--- src/rtl/pipe_hazard_ctl_pkg.sv ---
`default_nettype none
// ============================================================================
// Module      : pipe_hazard_ctl_pkg
// Description : Shared constants for the pipeline hazard/flush controller:
//               scoreboard depth, FSM state encodings, stall counter width
//               and the saturating-increment helper.
// Revision    : 1.0 - initial release
// ============================================================================
package pipe_hazard_ctl_pkg;

    // Scoreboard slots: S0 = EX, S1 = MEM, S2 = WB
    localparam int NUM_SLOTS   = 3;

    // Stall counter width
    localparam int STALL_CNT_W = 16;

    // FSM state encodings (exported on ow_state)
    localparam logic [1:0] ST_RUN   = 2'd0;
    localparam logic [1:0] ST_FLUSH = 2'd1;

    // Increment that sticks at all-ones instead of wrapping
    function automatic logic [STALL_CNT_W-1:0] sat_inc(input logic [STALL_CNT_W-1:0] v);
        return (v == {STALL_CNT_W{1'b1}}) ? v : v + 1'b1;
    endfunction

endpackage : pipe_hazard_ctl_pkg
`default_nettype wire

--- src/rtl/pipe_hazard_ctl_slot_pipe.sv ---
`default_nettype none
// ============================================================================
// Module      : pipe_hazard_ctl_slot_pipe
// Description : Three-slot in-flight write scoreboard (EX, MEM, WB). Shifts
//               every cycle; S0 captures the ID instruction when i_load is
//               high, otherwise becomes a bubble.
// Ports       : i_clk/i_rst_n      clock, async active-low reset
//               i_load             capture ID fields into S0
//               i_gp_we/i_gp       ID target GP write enable / index
//               i_is_load/i_sr_we  ID is a load / writes an SR
//               i_src_gp/i_tgt_gp  indices to look up against the slots
//               o_src_match        per-slot GP match for i_src_gp
//               o_tgt_match        per-slot GP match for i_tgt_gp
//               o_s0_load          S0 holds a valid load
//               o_sr_pend          some valid slot writes an SR
// Revision    : 1.0 - initial release
// ============================================================================
module pipe_hazard_ctl_slot_pipe
    import pipe_hazard_ctl_pkg::*;
#(
    parameter int GP_W = 4
) (
    input  logic                 i_clk,
    input  logic                 i_rst_n,
    input  logic                 i_load,
    input  logic                 i_gp_we,
    input  logic [GP_W-1:0]      i_gp,
    input  logic                 i_is_load,
    input  logic                 i_sr_we,
    input  logic [GP_W-1:0]      i_src_gp,
    input  logic [GP_W-1:0]      i_tgt_gp,
    output logic [NUM_SLOTS-1:0] o_src_match,
    output logic [NUM_SLOTS-1:0] o_tgt_match,
    output logic                 o_s0_load,
    output logic                 o_sr_pend
);

    logic [NUM_SLOTS-1:0] r_v;
    logic [NUM_SLOTS-1:0] r_gp_we;
    logic [NUM_SLOTS-1:0] r_is_load;
    logic [NUM_SLOTS-1:0] r_sr_we;
    logic [GP_W-1:0]      r_gp [NUM_SLOTS];

    always_ff @(posedge i_clk or negedge i_rst_n) begin
        if (!i_rst_n) begin
            r_v       <= '0;
            r_gp_we   <= '0;
            r_is_load <= '0;
            r_sr_we   <= '0;
            for (int k = 0; k < NUM_SLOTS; k++) begin
                r_gp[k] <= '0;
            end
        end else begin
            // Flags are gated by i_load so a bubble never carries a stale write
            r_v       <= {r_v[NUM_SLOTS-2:0],       i_load};
            r_gp_we   <= {r_gp_we[NUM_SLOTS-2:0],   i_load & i_gp_we};
            r_is_load <= {r_is_load[NUM_SLOTS-2:0], i_load & i_is_load};
            r_sr_we   <= {r_sr_we[NUM_SLOTS-2:0],   i_load & i_sr_we};
            r_gp[0]   <= i_gp;
            for (int k = 1; k < NUM_SLOTS; k++) begin
                r_gp[k] <= r_gp[k-1];
            end
        end
    end

    for (genvar k = 0; k < NUM_SLOTS; k++) begin : g_match
        assign o_src_match[k] = r_v[k] & r_gp_we[k] & (r_gp[k] == i_src_gp);
        assign o_tgt_match[k] = r_v[k] & r_gp_we[k] & (r_gp[k] == i_tgt_gp);
    end

    assign o_s0_load = r_v[0] & r_is_load[0];
    assign o_sr_pend = |(r_v & r_sr_we);

endmodule : pipe_hazard_ctl_slot_pipe
`default_nettype wire

--- src/rtl/pipe_hazard_ctl.sv ---
`default_nettype none
// ============================================================================
// Module      : pipe_hazard_ctl
// Description : Hazard and flush controller for the five-stage core. Stalls
//               IF/ID on load-use (or any pending GP write without
//               forwarding) and on SR read-after-write, and holds the IF/ID
//               flush for FLUSH_CYC cycles after a taken branch.
// Ports       : iw_clk/iw_rst_n    clock, async active-low reset
//               iw_id_*            ID decode fields
//               iw_ex_branch_taken EX resolved a taken branch this cycle
//               ow_stall           hold PC/IF/ID, bubble into EX
//               ow_flush           flush IF/ID latches
//               ow_state           FSM state (0 RUN, 1 FLUSH)
//               ow_stall_cnt       saturating stall-cycle count
// Revision    : 1.0 - initial release
// ============================================================================
module pipe_hazard_ctl
    import pipe_hazard_ctl_pkg::*;
#(
    parameter int GP_W      = 4,
    parameter int SR_W      = 2,
    parameter int FLUSH_CYC = 2,
    parameter int FWD_EN    = 1
) (
    input  logic                   iw_clk,
    input  logic                   iw_rst_n,
    input  logic                   iw_id_valid,
    input  logic [GP_W-1:0]        iw_id_src_gp,
    input  logic                   iw_id_src_gp_en,
    input  logic [GP_W-1:0]        iw_id_tgt_gp,
    input  logic                   iw_id_tgt_rd_en,
    input  logic                   iw_id_tgt_gp_we,
    input  logic                   iw_id_is_load,
    input  logic                   iw_id_src_sr_en,
    input  logic                   iw_id_tgt_sr_we,
    input  logic                   iw_ex_branch_taken,
    output logic                   ow_stall,
    output logic                   ow_flush,
    output logic [1:0]             ow_state,
    output logic [STALL_CNT_W-1:0] ow_stall_cnt
);

    // Remaining flush cycles after the branch cycle and the first FLUSH cycle
    localparam int                c_cnt_w      = (FLUSH_CYC > 2) ? $clog2(FLUSH_CYC - 1) : 1;
    localparam logic [c_cnt_w-1:0] c_flush_load = (FLUSH_CYC > 1) ? c_cnt_w'(FLUSH_CYC - 2) : '0;

    logic [NUM_SLOTS-1:0]   w_src_m;
    logic [NUM_SLOTS-1:0]   w_tgt_m;
    logic [NUM_SLOTS-1:0]   w_gp_match;
    logic                   w_s0_load;
    logic                   w_sr_pend;
    logic                   w_gp_hazard;
    logic                   w_sr_hazard;
    logic                   w_load;

    logic [1:0]             r_state;
    logic [1:0]             w_state_nxt;
    logic [c_cnt_w-1:0]     r_cnt;
    logic [c_cnt_w-1:0]     w_cnt_nxt;
    logic [STALL_CNT_W-1:0] r_stall_cnt;

    // ---------------------------------------------------------------- scoreboard
    assign w_load = iw_id_valid & ~ow_stall & ~ow_flush;

    pipe_hazard_ctl_slot_pipe #(
        .GP_W (GP_W)
    ) u_slots (
        .i_clk       (iw_clk),
        .i_rst_n     (iw_rst_n),
        .i_load      (w_load),
        .i_gp_we     (iw_id_tgt_gp_we),
        .i_gp        (iw_id_tgt_gp),
        .i_is_load   (iw_id_is_load),
        .i_sr_we     (iw_id_tgt_sr_we),
        .i_src_gp    (iw_id_src_gp),
        .i_tgt_gp    (iw_id_tgt_gp),
        .o_src_match (w_src_m),
        .o_tgt_match (w_tgt_m),
        .o_s0_load   (w_s0_load),
        .o_sr_pend   (w_sr_pend)
    );

    // ------------------------------------------------------------ hazard logic
    // src and tgt hits on the same slot OR together into a single hazard
    assign w_gp_match = ({NUM_SLOTS{iw_id_src_gp_en}} & w_src_m)
                      | ({NUM_SLOTS{iw_id_tgt_rd_en}} & w_tgt_m);

    if (FWD_EN != 0) begin : g_fwd
        // Forwarding covers everything except a load still in EX
        assign w_gp_hazard = w_gp_match[0] & w_s0_load;
    end else begin : g_no_fwd
        assign w_gp_hazard = |w_gp_match;
    end

    if (SR_W > 0) begin : g_sr
        // No SR forwarding: wait until the writer drains past WB
        assign w_sr_hazard = iw_id_src_sr_en & w_sr_pend;
    end else begin : g_no_sr
        assign w_sr_hazard = 1'b0;
    end

    assign ow_stall = iw_id_valid & (w_gp_hazard | w_sr_hazard) & ~ow_flush;

    // --------------------------------------------------------------------- FSM
    always_ff @(posedge iw_clk or negedge iw_rst_n) begin
        if (!iw_rst_n) begin
            r_state <= ST_RUN;
            r_cnt   <= '0;
        end else begin
            r_state <= w_state_nxt;
            r_cnt   <= w_cnt_nxt;
        end
    end

    always_comb begin
        w_state_nxt = r_state;
        w_cnt_nxt   = r_cnt;
        case (r_state)
            ST_RUN: begin
                // A single-cycle flush is fully covered by the combinational branch cycle
                if (iw_ex_branch_taken && (FLUSH_CYC > 1)) begin
                    w_state_nxt = ST_FLUSH;
                    w_cnt_nxt   = c_flush_load;
                end
            end
            ST_FLUSH: begin
                if (r_cnt == '0) begin
                    w_state_nxt = ST_RUN;
                end else begin
                    w_cnt_nxt = r_cnt - 1'b1;
                end
            end
            default: begin
                w_state_nxt = ST_RUN;
                w_cnt_nxt   = '0;
            end
        endcase
    end

    always_comb begin
        ow_flush = 1'b0;
        case (r_state)
            ST_RUN:   ow_flush = iw_ex_branch_taken;
            ST_FLUSH: ow_flush = 1'b1;
            default:  ow_flush = 1'b0;
        endcase
    end

    assign ow_state = r_state;

    // ---------------------------------------------------------- stall counter
    always_ff @(posedge iw_clk or negedge iw_rst_n) begin
        if (!iw_rst_n) begin
            r_stall_cnt <= '0;
        end else if (ow_stall) begin
            r_stall_cnt <= sat_inc(r_stall_cnt);
        end
    end

    assign ow_stall_cnt = r_stall_cnt;

endmodule : pipe_hazard_ctl
`default_nettype wire

--- config.mk ---
export PLATFORM = ihp-sg13g2
export DESIGN_NAME = pipe_hazard_ctl
export DESIGN_NICKNAME = d
export VERILOG_FILES = /design/src/rtl/pipe_hazard_ctl_pkg.sv /design/src/rtl/pipe_hazard_ctl_slot_pipe.sv /design/src/rtl/pipe_hazard_ctl.sv
export SDC_FILE = /design/constraint.sdc
export NUM_CORES = 1
export LEC_CHECK = 0
export ABC_AREA = 1
export ABC_CLOCK_PERIOD_IN_PS = 4700
export BUFFER_PORTS_ARGS = -buffer_cell sg13g2_buf_2
export CORE_MARGIN = 20
export CORE_UTILIZATION = 54
export CTS_BUF_LIST = sg13g2_buf_4
export CTS_CLUSTER_DIAMETER = 60
export DETAILED_ROUTE_END_ITERATION = 8
export GPL_TIMING_DRIVEN = 0
export HOLD_SLACK_MARGIN = 0.1
export PLACE_DENSITY = 0.82
export SLEW_MARGIN = 20
export SYNTH_ARGS = -nofsm -noshare
export SYNTH_HDL_FRONTEND = slang
export SYNTH_SLANG_ARGS = --single-unit
--- constraint.sdc ---
create_clock -name iw_clk -period 4.7 [get_ports iw_clk]
set_input_delay 0 -clock iw_clk [delete_from_list [all_inputs] [get_ports iw_clk]]
set_output_delay 0 -clock iw_clk [all_outputs]
set_load 0.01 [all_outputs]
==> reports/results.ini, run 1 <==
[route]
vias_per_cell = 5.32
wl_metal2_mm = 2.92
ant_nets = 0
wl_mm = 5.11
dr.first_iter.drc_count = 65
wire_per_inst_um = 22.1
wl_metal3_mm = 2.11
dr.pass1.iters = 4
num_vias = 1230
wl_metal4_um = 74
drc = 0

[worst_setup_path]
cp_top_family = simple AND/OR/NAND/NOR gates
required_ns = 4.79
worstSetupStartpointType = register
cp-end-kind = register
path_buf_inv = 2
cp_slowest_cell = nand3_1
crit_chain = nand2_2, nor3_2, nand4_1, nor3_2, nand3_1, nor3_2, nand3_1, nand2_2, buf_8, buf_1, nand2_2, nand2_1
r2r-start = ow_stall_cnt[0]
cpPeakStageDelay_ns = 0.28
crit_start = ow_stall_cnt[0]
arrival_ns = 2.48
crit_fanout = 8
criticalPathCategory = reg -> reg

[sta]
setup-tns-final_ns = 0
timing.final.max_slew_violations = 0
final.period_utilization = 0.508
rsz0062_at_grt = no
fmax_mhz = 419
skew_ns = 0.00679
setup_viol = 0
period_needed_ns = 2.39
worst_pin_slew_ns = 0.357
slew_headroom = 0.858
hold_viol_final = 0
drv_fanout = 0

[logic_synthesis]
ys.flop_type = dfrbpq_1
synth_top_area_cell = dfrbpq_1
syn_inst = 162
synth_seq_cells = 29
yosys_warnings = 1
synth-simple-area-share = 0.298
synth_most_common_cell = dfrbpq_1
synth_compound_area_frac = 0.0430
synth_top_area_frac = 0.543
synth_area_per_cell_sq_um = 16.1
synthTopCellsByArea = dfrbpq_1 54%, nand3_1 7.3%, nand2_1 6.9%
syn_area_sq_um = 2610
synth_common_cells = 29 x dfrbpq_1, 25 x nand2_1, 21 x nand3_1
synth_cell_types = 20
synth_nets = 180
synthXorXnorAreaFrac = 0.0555
ys_seq_area_frac = 0.543
synth_comb_area_leader = simple AND/OR/NAND/NOR gates
muxShareOfSynthArea = 0

[final_layout]
fin_util = 0.756
area_growth_pct = 28.5
insertedDiodeCount = 0
nNetsFinal = 248
stdcell_area_sq_um = 3360
final.fill_count = 200
drive_above_1_share = 0.268

[global_routing]
grt_pass1_vias = 1312
grt_overflow = 0
antenna_found_initial = 0
grt_pass1_wl_mm = 8.35
grt_start_max_net_pins = 9
grt_usage = 0.0628

[power_and_ir_drop]
p_leak_nw = 89.2
power_density_nw_per_um2 = 150
power_mw = 0.503
peakVddDrop_uv = 1130

[die]
core_area_sq_um = 4440
n_tap_cell = 0
die_area_sq_um = 12000
die_w_um = 110
num_rows = 17
start_util = 0.589
ios = 38
die_height_um = 110

[clock_network]
htreeDepth = 3
cts.sinks = 29
cts_tree = built
cts_buffers = 9
clock_latency_ns = 0.21
cts_max_path_buffers = 2
root_buffer = buf_4
clk_pin_slew_worst_paths_ns = 0.04

[run_status]
status = finished clean

[hold_path]
hold_class = reg -> reg
hold_start = u_slots.r_v[1]

[place]
port_buffers = 36
placed_area_sq_um = 3000
place.gp.congestion = 0.523
place_hpwl_mm = 3.92

[flow_run]
cap_viol_max_count = 0

-- worst paths after layout --
kind | endpoint | slack, ns | cells after the start
max | ow_stall_cnt[11] | 2.31 | 12
min | u_slots.r_v[2] | 0.20 | 0
max reg2reg | ow_stall_cnt[11] | 2.31 | 12
min reg2reg | u_slots.r_v[2] | 0.20 | 0
max in group asynchronous | u_slots.r_sr_we[0] | 4.34 | 3
min in group asynchronous | ow_stall_cnt[15] | 0.29 | 3
-- cells by family (layout without fill, tap and decap cells) --
group                     count (synthesis)  in the layout
AOI/OAI and AO/OA                        12             12
xor gates and xnor gates                 10             10
buffers and inverters                    23             92
DFF                                      29             29
other                                     1              1
and+or+nand+nor                          87             87
-- layout by cell type, fill, tap and decap left out, types with 2 or more instances in the layout --
master and n:
dlygate4sd3_1 13, a22oi_1 2, o21ai_1 5, dfrbpq_1 29
nand4_1 3, buf_1 10, nand2_2 12, buf_4 9
nor3_2 3, a21oi_1 5, nand3_1 21, nand2_1 25
nor2b_1 8, inv_1 22, nor2_1 8, nand2b_1 6
buf_2 37, xnor2_1 5, xor2_1 5
-- state kept, by name, indices dropped and copies added (netlist names) --
name	cells
ow_stall_cnt	16
ow_state	1
u_slots.r_v	3
u_slots.r_sr_we	3
u_slots.r_is_load	1
u_slots.r_gp	4
u_slots.r_gp_we	1
-- per-layer routing --
metal / up-vias / share of wire / GRT usage
Metal1: 675 / - / -
Metal2: 532 / 0.57 / 0.168
Metal3: 23 / 0.41 / 0.0931
Metal4: 0 / 0.014 / 0
Metal5: - / 0 / 0
-- layout make-up --
cell class                 count  area [sq um]  share of cell area
buffer                         4          47.2              0.0140
clock buffer                   9           131              0.0389
clock inverter                 3          16.3             0.00486
inverter                      19           103              0.0308
multi-input combinational    109          1040               0.308
sequential                    29          1420               0.423
tie                            1          7.26             0.00216
timing repair buffer          57           597               0.178
-- metrics by stage --
| step | cells | hold WS (ns) | setup WS, ns |
|---|---|---|---|
| 3_5_place_dp | 206 | 0.103 | 2.33 |
| 2_1_floorplan | 162 | 0.0322 | 2.96 |
| 3_3_place_gp | 198 | 0.103 | 2.74 |
| 5_1_grt | 231 | 0.210 | 2.05 |
| 4_1_cts | 231 | 0.206 | 2.31 |
| 6_report | 231 | 0.203 | 2.31 |
-- power by group --
| group | total [mW] | switching, mW | internal [mW] |
|---|---|---|---|
| registers | 0.342 | 0.00342 | 0.339 |
| clock network | 0.133 | 0.0609 | 0.0718 |
| logic | 0.0278 | 0.0120 | 0.0158 |
| total | 0.503 | 0.0763 | 0.426 |
-- timing repair --
action | CTS | global route
hold buffers | 13 | 0
resized for setup | 0 | 0
hold endpoints to repair | 9 | 0
setup buffers | 0 | 0
Power figures use the tool's default switching activity.
==> run 2, diff against run 1 <==
Settings changed: ABC_CLOCK_PERIOD_IN_PS 4700 to 2300.
Clock period 4.7 ns to 2.3 ns, I/O delays scaled along.
==> run 2 against run 1 <==
Critical path depth stayed put. Final area increased by 1.1%. Cell count is 2.2% higher. Power rose by 100%. Maximum frequency increased by 16%. Die area did not move. First-iteration DRC count rose by 6.2%. Setup slack lost 2.1 ns. Critical endpoint unchanged. Highest routed layer unchanged.
==> reports/results.ini, run 2 (synthesis results as in run 1) <==
[clock_network]
cts_buffers = 9  ; unchanged
htreeDepth = 3  ; unchanged
root_buffer = buf_4
cts_tree = built
cts.sinks = 29  ; unchanged
cts_max_path_buffers = 2  ; unchanged
clock_latency_ns = 0.22  ; about the same
clk_pin_slew_worst_paths_ns = 0.04  ; about the same

[global_routing]
grt_pass1_vias = 1307  ; -0.38%
grt_overflow = 0  ; unchanged
grt_pass1_wl_mm = 8.40  ; +0.51%
grt_usage = 0.0633  ; +0.000425
antenna_found_initial = 0  ; unchanged
grt_start_max_net_pins = 9  ; unchanged

[worst_setup_path]
crit_path_end = ow_stall_cnt[11]
cp-end-kind = register
worstRegToRegCells = 12  ; unchanged
r2r-start = ow_stall_cnt[0]
required_ns = 2.40  ; -2.39 ns
worstSetupStartpointType = register
r2r_end = ow_stall_cnt[11]
path_buf_inv = 3  ; +1
criticalPathCategory = reg -> reg
cp_slowest_cell = dfrbpq_1
path_depth = 12  ; unchanged
arrival_ns = 2.16  ; -0.32 ns
cpPeakStageDelay_ns = 0.24  ; -0.04 ns
crit_start = ow_stall_cnt[0]
crit_fanout = 8  ; unchanged
crit_chain = nand2_2, nor3_2, nand4_1, nor3_2, nand3_1, nor3_2, nand3_1, buf_1, buf_2, buf_1, nand3_1, nand2_1
r2r_slack_ns = 0.23  ; -2.08 ns
cp_top_family = simple AND/OR/NAND/NOR gates

[final_layout]
nNetsFinal = 253  ; +2.0%
seq_area_sq_um = 1420  ; unchanged
layout_common_cells = 38 x buf_2, 29 x dfrbpq_1, 25 x nand2_1, 22 x inv_1, 21 x nand3_1
drive_above_1_share = 0.267  ; -0.00145
layout_commonest_cell = buf_2
insertedDiodeCount = 0  ; unchanged
multi_input_area_sq_um = 1040  ; unchanged
area_growth_pct = 29.9
largest_reg_flops = 16  ; unchanged
fin_cells = 236  ; +2.2%
final.fill_count = 195  ; -2.5%

[die]
die_area_sq_um = 12000  ; unchanged
die_w_um = 110  ; unchanged
core_area_sq_um = 4440  ; unchanged
start_util = 0.589  ; unchanged
die_height_um = 110  ; unchanged
n_tap_cell = 0  ; unchanged
num_rows = 17  ; unchanged
ios = 38  ; unchanged

[place]
place.gp.congestion = 0.523  ; unchanged
place_hpwl_mm = 3.92  ; unchanged
port_buffers = 36  ; unchanged
dp.cells = 206  ; unchanged

[sta]
hold_viol_final = 0  ; unchanged
drv_fanout = 0  ; unchanged
setup_viol = 0  ; unchanged
final.period_utilization = 0.898  ; +0.390
period_needed_ns = 2.07  ; -0.322 ns
worst_pin_slew_ns = 0.368  ; +0.0111 ns
timing.final.max_slew_violations = 0  ; unchanged
fmax_mhz = 484  ; +16%
skew_ns = 0.00670  ; -0.0000844 ns
setup-tns-final_ns = 0  ; unchanged
slew_headroom = 0.853  ; -0.00443

[power_and_ir_drop]
clkPwrFrac = 0.263  ; about the same
power_switching_mw = 0.155  ; +100%
p_leak_nw = 87.8  ; -1.5%
power_density_nw_per_um2 = 302  ; +100%
peakVddDrop_uv = 2350  ; +110%
swShare = 0.151  ; -0.000854
pwr-share-comb = 0.055  ; about the same
power_mw = 1.03  ; +100%
pwr-share-seq = 0.682  ; about the same
intPower_mw = 0.871  ; +100%

[run_status]
status = finished clean

[route]
dr.pass1.iters = 4  ; unchanged
drc = 0  ; unchanged
wire_per_inst_um = 21.8  ; -1.3%
wl_mm = 5.16  ; +0.86%
vias_per_cell = 5.31  ; -0.21%
dr.first_iter.drc_count = 69  ; +6.2%
num_vias = 1254  ; +2.0%
ant_nets = 0  ; unchanged

[flow_run]
cap_viol_max_count = 0  ; unchanged

[hold_path]
hold_class = reg -> reg

[run 2: how the worst min path moves through the flow]
stage / from / to / cells after the start
after floorplan: iw_id_tgt_gp[2] / u_slots.r_gp[10] / 0
after global placement: iw_id_tgt_gp[3] / u_slots.r_gp[11] / 1
after detailed placement: iw_id_tgt_gp[0] / u_slots.r_gp[8] / 1
after CTS: u_slots.r_v[1] / u_slots.r_v[2] / 0
after global routing: u_slots.r_v[1] / u_slots.r_v[2] / 0
final: u_slots.r_v[1] / u_slots.r_v[2] / 0
[run 2: power groups by stage]
stage               Combinational, mW  Sequential [mW]  Clock (mW)
CTS                            0.0568            0.699       0.273
detailed placement             0.0442            0.707           0
finish                         0.0568            0.699       0.270
global route                   0.0620            0.700       0.299
floorplan                      0.0168            0.706           0
global placement               0.0405            0.705           0
[run 2: per-stage QoR]
stage / util / worst slack, ns / hold WS, ns / cell area (sq um)
finish: 0.765 / 0.234 / 0.203 / 3400
global route: 0.765 / -0.00113 / 0.212 / 3400
CTS: 0.758 / 0.0548 / 0.206 / 3370
detailed placement: 0.675 / -0.0671 / 0.103 / 3000
global placement: 0.662 / 0.338 / 0.103 / 2940
floorplan: - / 0.555 / 0.0322 / 2610
[run 2: repair_timing]
action	in CTS	in global routing
setup buffers	1	4
hold endpoints to repair	9	0
setup endpoints to repair	8	9
pin swaps	1	3
hold buffers	13	0
resized for setup	0	1
[run 2: layout make-up]
type                       count  share of cell area
timing repair buffer          62               0.187
clock inverter                 3             0.00481
buffer                         4              0.0139
inverter                      19              0.0304
clock buffer                   9              0.0385
multi-input combinational    109               0.305
sequential                    29               0.418
tie                            1             0.00214
[run 2: layer usage]
metal | global-route usage | vias up | routed length [um]
Metal5 | 0 | - | 0
Metal4 | 0 | 0 | 88
Metal3 | 0.0931 | 23 | 2120
Metal2 | 0.170 | 547 | 2950
Metal1 | - | 684 | -
[run 2: worst register-to-register path, stage by stage (launching register included)]
cell	delay (ns)
dfrbpq_1	0.24
nand2_2	0.11
nor3_2	0.17
nand4_1	0.21
nor3_2	0.16
nand3_1	0.19
nor3_2	0.19
nand3_1	0.17
buf_1	0.14
buf_2	0.10
buf_1	0.14
nand3_1	0.07
nand2_1	0.06
